`src/rtl/sa_feeder_pkg.sv`:
```
// rtl/sa_feeder_pkg.sv - shared types and constants for the systolic-array weight feeder
package sa_feeder_pkg;

    typedef enum logic [1:0] {
        IDLE     = 2'd0,
        STREAM   = 2'd1,
        WAIT_RES = 2'd2
    } state_t;

    // Bit positions inside the 3-bit op word, shared with the register file
    localparam int RELU_BIT   = 2;
    localparam int OP_SEL_BIT = 1;
    localparam int FLAT_BIT   = 0;

    // op_sel encodings
    localparam logic OP_MUL  = 1'b1;
    localparam logic OP_CONV = 1'b0;

    typedef logic [7:0] lane_t;

    // Limit a 4-bit geometry field to the physical array size
    function automatic logic [3:0] clamp_dim(input logic [3:0] v, input logic [3:0] lim);
        return (v > lim) ? lim : v;
    endfunction

endpackage

```
`src/rtl/sa_skew_mux.sv`:
```
// rtl/sa_skew_mux.sv - diagonal wavefront lane selection of weight[c-j][j]
module sa_skew_mux
    import sa_feeder_pkg::*;
#(
    parameter int WIDTH      = 8,
    parameter int HEIGHT     = 8,
    parameter int DATA_WIDTH = 8
) (
    input  logic [HEIGHT*WIDTH*DATA_WIDTH-1:0] weights,
    input  logic [4:0]                         c,
    input  logic [3:0]                         wh,
    input  logic [3:0]                         ww,
    output logic [WIDTH*DATA_WIDTH-1:0]        lanes,
    output logic [WIDTH-1:0]                   mask
);

    // Lane j carries row c-j of column j while that row is inside the matrix;
    // wh is already clamped to HEIGHT so the row index stays in range.
    always_comb begin
        lanes = '0;
        mask  = '0;
        for (int j = 0; j < WIDTH; j++) begin
            if (j < int'(ww) && int'(c) >= j && (int'(c) - j) < int'(wh)) begin
                mask[j] = 1'b1;
                lanes[j*DATA_WIDTH +: DATA_WIDTH] =
                    weights[((int'(c) - j) * WIDTH + j) * DATA_WIDTH +: DATA_WIDTH];
            end
        end
    end

endmodule

```
`src/rtl/sa_weight_feeder.sv`:
```
// rtl/sa_weight_feeder.sv - captures layer data and streams skewed weights into the systolic array
module sa_weight_feeder
    import sa_feeder_pkg::*;
#(
    parameter int WIDTH      = 8,
    parameter int HEIGHT     = 8,
    parameter int DATA_WIDTH = 8,
    parameter int TIMEOUT    = 256
) (
    input  logic                               clk,
    input  logic                               nrst,
    input  logic                               weight_iv,
    input  logic [HEIGHT*WIDTH*DATA_WIDTH-1:0] weight_id,
    input  logic                               bias_iv,
    input  logic [HEIGHT*WIDTH*DATA_WIDTH-1:0] bias_id,
    input  logic                               layer_info_iv,
    input  logic [3:0]                         weight_height_id,
    input  logic [3:0]                         weight_width_id,
    input  logic [3:0]                         ifmap_height_id,
    input  logic [2:0]                         op_id,
    input  logic                               start_i,
    output logic                               sa_w_ov,
    output logic [WIDTH*DATA_WIDTH-1:0]        sa_w_od,
    output logic [WIDTH-1:0]                   sa_w_mask_od,
    output logic [WIDTH*DATA_WIDTH-1:0]        sa_bias_od,
    output logic [2:0]                         sa_op_od,
    input  logic                               sa_res_iv,
    output logic                               done_od,
    output logic                               err_od,
    output logic                               busy_od
);

    localparam int MW  = HEIGHT*WIDTH*DATA_WIDTH;
    localparam int LW  = WIDTH*DATA_WIDTH;
    localparam int RCW = $clog2(16);
    localparam int TW  = $clog2(TIMEOUT+1);

    state_t           state, state_n;
    logic [MW-1:0]    weight_q;
    logic [LW-1:0]    bias_q;          // only bias row 0 is ever consumed
    logic [3:0]       wh_q, ww_q, rh_q;
    logic [2:0]       op_q;
    logic             w_vld, b_vld, i_vld, clr_flags;
    logic [4:0]       c, c_n, c_last;
    logic [RCW-1:0]   res_cnt, res_cnt_n, res_inc;
    logic [TW-1:0]    idle_cnt, idle_cnt_n;
    logic             done_n, err_n, beat, go;
    logic             cap_w, cap_b, cap_i;
    logic [MW-1:0]    eff_w;
    logic [LW-1:0]    eff_b, bias_lanes, mux_lanes;
    logic [3:0]       eff_wh, eff_ww;
    logic [2:0]       eff_op;
    logic [WIDTH-1:0] mux_mask;
    logic             unused_bias;

    assign unused_bias = ^bias_id[MW-1:LW];

    // Same-cycle captures are visible to a start in that cycle
    assign cap_w  = (state == IDLE) && weight_iv;
    assign cap_b  = (state == IDLE) && bias_iv;
    assign cap_i  = (state == IDLE) && layer_info_iv;
    assign eff_w  = cap_w ? weight_id : weight_q;
    assign eff_b  = cap_b ? bias_id[LW-1:0] : bias_q;
    assign eff_wh = cap_i ? clamp_dim(weight_height_id, 4'(HEIGHT)) : wh_q;
    assign eff_ww = cap_i ? clamp_dim(weight_width_id, 4'(WIDTH)) : ww_q;
    assign eff_op = cap_i ? op_id : op_q;

    assign go = (state == IDLE) && start_i && (w_vld || weight_iv) && (b_vld || bias_iv)
                && (i_vld || layer_info_iv) && (eff_wh != 4'd0) && (eff_ww != 4'd0);

    assign c_last  = 5'(wh_q) + 5'(ww_q) - 5'd2;
    assign beat    = sa_res_iv && (res_cnt < rh_q);
    assign res_inc = res_cnt + RCW'(beat);
    assign busy_od = (state != IDLE);

    // MUL feeds bias row 0 lane-by-lane; CONV broadcasts the single scalar bias
    always_comb begin
        bias_lanes = '0;
        for (int j = 0; j < WIDTH; j++) begin
            bias_lanes[j*DATA_WIDTH +: DATA_WIDTH] = (eff_op[OP_SEL_BIT] == OP_MUL)
                ? eff_b[j*DATA_WIDTH +: DATA_WIDTH] : eff_b[DATA_WIDTH-1:0];
        end
    end

    // Lanes are computed for the next wavefront index so the outputs can be registered
    sa_skew_mux #(
        .WIDTH      (WIDTH),
        .HEIGHT     (HEIGHT),
        .DATA_WIDTH (DATA_WIDTH)
    ) u_skew (
        .weights (eff_w),
        .c       (c_n),
        .wh      (eff_wh),
        .ww      (eff_ww),
        .lanes   (mux_lanes),
        .mask    (mux_mask)
    );

    // Next-state, wavefront index, result counting and timeout
    always_comb begin
        state_n    = state;
        c_n        = c;
        res_cnt_n  = res_cnt;
        idle_cnt_n = idle_cnt;
        done_n     = 1'b0;
        err_n      = 1'b0;
        clr_flags  = 1'b0;
        case (state)
            IDLE: begin
                if (go) begin
                    state_n    = STREAM;
                    c_n        = '0;
                    res_cnt_n  = '0;
                    idle_cnt_n = '0;
                end else if (start_i) begin
                    err_n = 1'b1;
                end
            end
            STREAM: begin
                res_cnt_n = res_inc;
                if (c == c_last) begin
                    if (res_inc >= rh_q) begin
                        state_n   = IDLE;
                        done_n    = 1'b1;
                        clr_flags = 1'b1;
                    end else begin
                        state_n    = WAIT_RES;
                        idle_cnt_n = '0;
                    end
                end else begin
                    c_n = c + 5'd1;
                end
            end
            WAIT_RES: begin
                res_cnt_n = res_inc;
                if (sa_res_iv) begin
                    idle_cnt_n = '0;
                    if (res_inc >= rh_q) begin
                        state_n   = IDLE;
                        done_n    = 1'b1;
                        clr_flags = 1'b1;
                    end
                end else if (idle_cnt == TW'(TIMEOUT-1)) begin
                    state_n   = IDLE;
                    err_n     = 1'b1;
                    clr_flags = 1'b1;
                end else begin
                    idle_cnt_n = idle_cnt + TW'(1);
                end
            end
            default: state_n = IDLE;
        endcase
    end

    // State and counter registers
    always_ff @(posedge clk or negedge nrst) begin
        if (!nrst) begin
            state    <= IDLE;
            c        <= '0;
            res_cnt  <= '0;
            idle_cnt <= '0;
        end else begin
            state    <= state_n;
            c        <= c_n;
            res_cnt  <= res_cnt_n;
            idle_cnt <= idle_cnt_n;
        end
    end

    // Shadow registers and valid flags, written only while idle
    always_ff @(posedge clk or negedge nrst) begin
        if (!nrst) begin
            weight_q <= '0;
            bias_q   <= '0;
            wh_q     <= '0;
            ww_q     <= '0;
            rh_q     <= '0;
            op_q     <= '0;
            w_vld    <= 1'b0;
            b_vld    <= 1'b0;
            i_vld    <= 1'b0;
        end else if (clr_flags) begin
            w_vld <= 1'b0;
            b_vld <= 1'b0;
            i_vld <= 1'b0;
        end else if (state == IDLE) begin
            if (weight_iv) begin
                weight_q <= weight_id;
                w_vld    <= 1'b1;
            end
            if (bias_iv) begin
                bias_q <= bias_id[LW-1:0];
                b_vld  <= 1'b1;
            end
            if (layer_info_iv) begin
                wh_q  <= eff_wh;
                ww_q  <= eff_ww;
                rh_q  <= (ifmap_height_id == 4'd0) ? 4'd1 : ifmap_height_id;
                op_q  <= op_id;
                i_vld <= 1'b1;
            end
        end
    end

    // Registered array-facing outputs and completion pulses
    always_ff @(posedge clk or negedge nrst) begin
        if (!nrst) begin
            sa_w_ov      <= 1'b0;
            sa_w_od      <= '0;
            sa_w_mask_od <= '0;
            sa_bias_od   <= '0;
            sa_op_od     <= '0;
            done_od      <= 1'b0;
            err_od       <= 1'b0;
        end else begin
            sa_w_ov      <= (state_n == STREAM);
            sa_w_od      <= (state_n == STREAM) ? mux_lanes : '0;
            sa_w_mask_od <= (state_n == STREAM) ? mux_mask : '0;
            done_od      <= done_n;
            err_od       <= err_n;
            if (go) begin
                sa_bias_od <= bias_lanes;
                sa_op_od   <= eff_op;
            end else if (state_n == IDLE) begin
                sa_bias_od <= '0;
                sa_op_od   <= '0;
            end
        end
    end

endmodule

```
`config.mk`:
```
export PLATFORM = ihp-sg13g2
export DESIGN_NAME = sa_weight_feeder
export DESIGN_NICKNAME = d
export VERILOG_FILES = /design/src/rtl/sa_feeder_pkg.sv /design/src/rtl/sa_skew_mux.sv /design/src/rtl/sa_weight_feeder.sv
export SDC_FILE = /design/constraint.sdc
export NUM_CORES = 2
export LEC_CHECK = 0
export ABC_AREA = 1
export BUFFER_PORTS_ARGS = -buffer_cell sg13g2_buf_4
export CORE_ASPECT_RATIO = 1.75
export CORE_UTILIZATION = 35
export CTS_BUF_LIST = sg13g2_buf_8
export CTS_CLUSTER_SIZE = 7
export DETAILED_ROUTE_END_ITERATION = 8
export PLACE_DENSITY = 0.59
export SLEW_MARGIN = 15
export SYNTH_ARGS = -nofsm -noshare
export SYNTH_HDL_FRONTEND = slang
export SYNTH_SLANG_ARGS = --single-unit
```
`constraint.sdc`:
```
create_clock -name clk -period 2.6 [get_ports clk]
set_input_delay 0.52 -clock clk [delete_from_list [all_inputs] [get_ports clk]]
set_output_delay 0.52 -clock clk [all_outputs]
set_load 0.05 [all_outputs]
```
# After elaboration in Yosys (flattened, before gate mapping)
# Cells that the tools add are included.
[op_classes]
n_lt_le_gt_ge = 27
n_mux = 75
bitwise_logic = 1
add_sub_neg = 19
n_reduce_logical = 50
eq_ne = 9
shift = 8
[op_table]
columns = ["operator", "n"]
rows = [
  ["indexed part select 512 x 32 -> 8 bit", 7],
  ["2-to-1 mux 512 bit", 1],
  ["indexed part select 512 x 12 -> 8 bit", 1],
  ["2-to-1 mux 64 bit", 4],
  ["2-to-1 mux 8 bit", 16],
  ["2-to-1 mux 9 bit", 5],
  ["< comparator 6 x 5 -> 1 bit", 7],
  ["adder 9 x 4 -> 10 bit (second input constant)", 4],
  ["case mux 9 bit (3 select lines)", 1],
  ["logical AND 1 bit", 25],
  ["2-to-1 mux 1 bit", 25],
  ["2-to-1 mux 4 bit", 6],
  ["subtractor 5 x 3 -> 6 bit (second input constant)", 4],
  ["adder 9 x 3 -> 10 bit (second input constant)", 2],
  ["greater-or-equal comparator 5 x 3 -> 1 bit (second input constant)", 4],
  ["< comparator 3 x 4 -> 1 bit (first input constant)", 4],
  ["nonzero test 2 bit", 7],
  ["2-to-1 mux 2 bit", 6],
  ["subtractor 5 x 2 -> 6 bit (second input constant)", 2],
  ["adder 9 x 2 -> 10 bit (second input constant)", 1],
  ["greater-or-equal comparator 5 x 2 -> 1 bit (second input constant)", 2],
  ["2-to-1 mux 5 bit", 2],
  ["case mux 5 bit (2 select lines)", 1],
  ["adder 9 x 1 -> 9 bit (second input constant)", 1],
  ["other kinds (32)", 51],
]
[totals]
ff_bits = 756
elab_cells = 209
output_inout_bits = 143

# Depth between registers and ports, before layout
[logic_depth]
depth_word = 14
ltp_mapped = 30
mapped_depth_nobuf = 22

# By module
# A second synthesis with hierarchy kept.
[unflattened]
hier_cells = 3110
hier_area_um2 = 63152.6
[by_module_without_submodules]
columns = ["module", "n_inst", "cells_per_inst", "area_each_um2"]
rows = [
  ["sa_weight_feeder", 1, 1971, 53526.5],
  ["sa_skew_mux", 1, 1139, 9626.1],
]

# Least setup slack after synthesis
# OpenSTA, ideal clock, no wires.
[synth_path]
path_kind = "input-to-reg"
start = "input layer_info_iv"
end = "register sa_w_od[41]"
setup_slack_ns = 0.295
arrival_time_ns = 2.187
stages = 24
path_buffers = 8
path_cell_list = "nand2_2 buf_8 nor2_2 nand2_1 o21ai_1 buf_4 inv_4 nand3_1 nand3_1 buf_2 a21oi_2 nand2_2 nand2_2 buf_8 nand2_2 buf_8 nand2_2 buf_4 nand2_2 buf_8 buf_2 nor4_1 nor2_1 nor2b_2"
[synth_between]
elab_chain_len = 12
[synth_lines]
columns = ["item", "line", "rtl"]
rows = [
  ["start, declared", "sa_weight_feeder.sv:16", "input logic layer_info_iv,"],
  ["logical AND 1 bit", "sa_weight_feeder.sv:61", "assign cap_i = (state == IDLE) && layer_info_iv;"],
  ["2-to-1 mux 4 bit", "sa_weight_feeder.sv:64", "assign eff_wh = cap_i ? clamp_dim(weight_height_id, 4'(HEIGHT)) : wh_q;"],
  ["nonzero test 4 bit", "sa_weight_feeder.sv:69", "&& (i_vld || layer_info_iv) && (eff_wh != 4'd0) && (eff_ww != 4'd0);"],
  ["logical AND 1 bit (2 in series)", "sa_weight_feeder.sv:69", ""],
  ["2-to-1 mux 5 bit", "sa_weight_feeder.sv:110", "if (go) begin"],
  ["case mux 5 bit (2 select lines)", "sa_weight_feeder.sv:108", "case (state)"],
  ["subtractor 5 x 3 -> 6 bit or greater-or-equal comparator 5 x 3 -> 1 bit (tied branches)", "sa_skew_mux.sv:23, sa_skew_mux.sv:26", ""],
  ["adder 9 x 4 -> 10 bit, or another cell as far along", "sa_skew_mux.sv:26", "weights[((int'(c) - j) * WIDTH + j) * DATA_WIDTH +: DATA_WIDTH];"],
  ["indexed part select 512 x 32 -> 8 bit or logical AND 1 bit (tied branches)", "sa_skew_mux.sv:26, sa_skew_mux.sv:23", ""],
  ["2-to-1 mux 8 bit", "sa_skew_mux.sv:23", "if (j < int'(ww) && int'(c) >= j && (int'(c) - j) < int'(wh)) begin"],
  ["2-to-1 mux 64 bit *", "sa_weight_feeder.sv:217", "sa_w_od <= (state_n == STREAM) ? mux_lanes : '0;"],
  ["end signal, assigned", "sa_weight_feeder.sv:217", ""],
  ["end, declared", "sa_weight_feeder.sv:23", "output logic [WIDTH*DATA_WIDTH-1:0] sa_w_od,"],
]
# Every way passes the cells marked *; elsewhere a longest branch is shown, timed or not.
# A chain may end at the register's enable or synchronous reset.

# Worst setup path after layout
[layout_path]
start = "register state[0]"
end = "register idle_cnt[5]"
[layout_between]
elab_chain_len = 9
[layout_lines]
columns = ["item", "line", "rtl"]
rows = [
  ["start, declared", "sa_weight_feeder.sv:38", "state_t state, state_n;"],
  ["start signal, assigned", "sa_weight_feeder.sv:163", "state <= state_n;"],
  ["branches (longest 9 deep; another with AND reduction 5 bit)", "-", ""],
  ["end signal, assigned", "sa_weight_feeder.sv:166", "idle_cnt <= idle_cnt_n;"],
  ["end, declared", "sa_weight_feeder.sv:46", "logic [TW-1:0] idle_cnt, idle_cnt_n;"],
]
# Parallel ways; which one is timed is not known.

==> summary.md <==
| Metric | Value |
|---|---|
| Final Instance Area | `81800 um^2` |
| Worst EP required | `2.91 ns` |
| Die Span Y | `595 um` |
| WL final | `197000 um` |
| Total track usage | `12.0%` |
| Clock Tree Root | `buf_8` |
| H-tree Lvls | `4` |
| Crit-path slowest cell | `dfrbpq_2` |
| Max Cap Viol | `0` |
| Setup CP Type | `flip-flop to flip-flop` |
| Netlist cell types | `35` |
| Wire per inst | `42.7 um` |
| Via count | `28260` |
| Most used cell, CP | `buf_1` |
| HP Class | `primary input to flip-flop` |
| Clock slew at reported path FFs | `0.04 ns` |
| Worst R2R Path Depth | `23` |
| Register-to-register setup slack | `0.08 ns` |
| Portion of netlist area occupied by mux cells | `13.5%` |
| Post-synthesis net count | `4312` |
| PwrDens | `690 nW/um^2` |
| Post-synthesis xor/xnor area fraction | `0.393%` |
| Final setup viols | `0` |
| Critical path capture point type | `flip-flop` |
| DR DRC count | `0` |
| Status | `complete, but fails checks` |
| Crit-path max FO | `6` |
| Drt via density | `6.10` |
| Final setup TNS | `0 ns` |
| Crit share post-route | `96.9%` |
| Max-fanout violation count | `1` |
| Hold wc startpoint | `weight_id[328]` |
| Post-route ant nets | `0` |
| Placed instance area | `78100 um^2` |
| DRT Metal2 WL | `90100 um` |
| Simple-Gate Fraction of Synth Area | `13.8%` |
| Proportion of layout cells with a drive suffix above 1 | `26.2%` |
| Count of final hold-check violations | `0` |
| Hold Slack | `0.289 ns` |
| Gate Count Post-Synth | `3266` |
| Sink Count | `755` |
| Vias in the first global route | `29858` |
| Gpl congestion | `0.692` |
| Critical Path AT | `2.83 ns` |
| Input/output buffers | `740` |
| Final min period | `2.52 ns` |
| Worst slew pin tran | `0.358 ns` |
| N_diodes | `0` |
| Combinational fraction of design power | `46.1%` |
| First-pass GRT wire length | `269000 um` |
| Sequential share of the synthesized area | `58.9%` |
| Relative slew margins | `85.7%` |
| Failing checks | `fanout limit` |
| Pins Over Slew Limit | `0` |
| Largest family of logic cells by synthesized area | `simple AND/OR/NAND/NOR gates` |
| Total die area | `211000 um^2` |
| Crit-path cells | `nor2_2 -> nand2_2 -> nor2_2 -> buf_1 -> a22oi_1 -> nand3_1 -> nand3_1 -> buf_1 -> buf_1 -> buf_1 -> buf_1 -> buf_1 -> buf_1 -> buf_1 -> buf_1 -> inv_1 -> o21ai_1 -> inv_2 -> nand4_1 -> buf_2 -> buf_1 -> a21oi_1 -> o21ai_1` |
| Post-synthesis compound-gate area fraction | `8.04%` |
| Worst skew pair latency | `0.44 ns` |
| Worst setup SP type | `flip-flop` |
| Wire length on Metal4 | `5670 um` |
| Maximum VDD drop | `54600 uV` |
| Final nets | `5672` |
| Switching part of the total | `32.2%` |
| Register bit count reported by yosys | `755` |
| TAP cells | `0` |
| Core Region | `178000 um^2` |
| Worst Setup SP | `state[0]` |
| GRT overflow | `0` |
| Die extent in x | `355 um` |
| CTS buffer count | `126` |
| Mapped Area | `62800 um^2` |
| R2R Path End | `idle_cnt[5]` |
| Initial antenna violation count | `3` |
| Leakage | `6610 nW` |
| Reg-to-Reg Start | `state[0]` |
| NetSw | `0.0181 W` |
| Syn. warnings | `1` |
| Largest net degree at the start of global routing | `17` |
| Internal Pwr Total | `0.0382 W` |
| Hold_buf cts | `0` |
| Worst Skew | `0.0318 ns` |
| Initial DRC count | `1677` |
| TritonCTS clock tree | `built` |
| Ports | `1189` |
| Clock share of power | `12.0%` |
| Max Clk Rate | `397 MHz` |
| Metal3 wire len | `102000 um` |
| Mean Syn Cell Area | `19.2 um^2` |
| Detailed Place HPWL | `167000 um` |
| Clock buffer depth | `3` |
| RSZ-0062 raised after global routing | `true` |
| Crit path to | `idle_cnt[5]` |
| Reg power frac | `41.9%` |
| Area grow syn2layout | `30.2%` |
| Drt first pass iters | `5` |
| Initial Utilization | `35.4%` |
| Worst path max stage delay | `0.20 ns` |
| Core Rows | `147` |
## power by group through the flow
| stage | clock network (W) | logic, W | registers, W |
|---|---|---|---|
| after floorplan | 0 | 0.0134 | 0.0241 |
| final | 0.00676 | 0.0260 | 0.0237 |
| after global routing | 0.00720 | 0.0283 | 0.0239 |
| after CTS | 0.00677 | 0.0258 | 0.0237 |
| after global placement | 0 | 0.0254 | 0.0237 |
| after detailed placement | 0 | 0.0256 | 0.0237 |
## cells in the mapped netlist (all sizes together)
library cell / instances / share of area (%)
a21o: 2 / 0.040
nand2b: 140 / 2.0
nor4: 15 / 0.26
and2: 8 / 0.12
xnor2: 14 / 0.32
nor3: 57 / 0.83
nor2b: 112 / 1.7
nand3b: 1 / 0.020
xor2: 3 / 0.069
nor2: 114 / 1.4
and3: 2 / 0.040
o21ai: 239 / 3.5
a21oi: 275 / 4.0
mux2: 466 / 13
inv: 209 / 1.9
or2: 1 / 0.014
dfrbpq: 755 / 59
nand3: 112 / 1.6
a22oi: 32 / 0.55
buf: 230 / 3.6
nand4: 9 / 0.16
nand2: 470 / 5.6
## stage by stage
stage / util [%] / worst slack [ns] / cells / power [W]
after floorplan: - / 0.295 / 3266 / 0.0375
after global placement: 44.0 / -0.376 / 4445 / 0.0492
after detailed placement: 44.0 / -0.385 / 4445 / 0.0493
after CTS: 45.8 / 0.0569 / 4601 / 0.0562
after global routing: 46.0 / -0.0560 / 4630 / 0.0594
final: 46.0 / 0.0813 / 4630 / 0.0564
## flip-flops by register name (all words and copies together), names as in the netlist, 2 cells and up
name	flops
ww_q	4
c	5
idle_cnt	9
weight_q	512
sa_w_mask_od	8
sa_bias_od	64
res_cnt	4
wh_q	4
op_q	3
sa_w_od	64
sa_op_od	3
rh_q	4
bias_q	64
state	2
## repair_timing
item	in CTS	in global routing
setup endpoints to repair	26	117
setup buffers	24	29
endpoints found under the hold margin	0	0
gates resized for setup	4	34
pin swaps	3	22
## kinds of logic (layout without fill, tap and decap cells)
logic type | Yosys count | in the layout
compound gates | 548 | 548
xor+xnor | 17 | 17
buf+inv | 439 | 1803
flops | 755 | 755
mux | 466 | 466
simple gates | 1041 | 1041
## how the worst min path moves through the flow
stage                     slack [ns]  cells past startpoint            end
after floorplan                 0.26                      2    idle_cnt[8]
after global placement          0.28                      2    idle_cnt[8]
after detailed placement        0.29                      2          i_vld
after CTS                       0.21                      2  weight_q[432]
after global routing            0.13                      2  weight_q[328]
final                           0.29                      2  weight_q[328]
## layout by cell type, fill, tap and decap left out, types with 30 or more instances in the layout
cell	n
nand2_1	440
o21ai_1	239
inv_1	200
nor2_1	93
buf_8	206
nand2b_1	140
nor2b_1	98
buf_2	117
buf_1	472
a21oi_1	264
nand2_2	30
a22oi_1	32
mux2_1	466
buf_4	793
dfrbpq_1	752
nor3_1	55
nand3_1	112
## routing by layer
metal | vias up | GRT usage, % | share of wire [%]
Metal5 | - | 0 | 0.10
Metal4 | 18 | 0.345 | 2.9
Metal3 | 544 | 21.8 | 51
Metal2 | 13446 | 25.9 | 46
Metal1 | 14252 | - | -
## area by class of cell
| type | instances | area, um^2 |
|---|---|---|
| clock buffer | 131 | 3090 |
| fill | 10361 | 95900 |
| sequential | 755 | 37000 |
| clock inverter | 1 | 7.26 |
| timing repair buffer | 1462 | 18000 |
| multi-input combinational | 2072 | 22500 |
| inverter | 209 | 1180 |
## critical path: cells and delay by family, from the launching register on
kind	cells	cell delay [ns]
flip-flops	1	0.20
AND/OR/NAND/NOR	6	0.75
buffers and inverters	13	1.06
AO/OA/AOI/OAI	4	0.38
No activity file was read; power rests on OpenSTA's default activity.
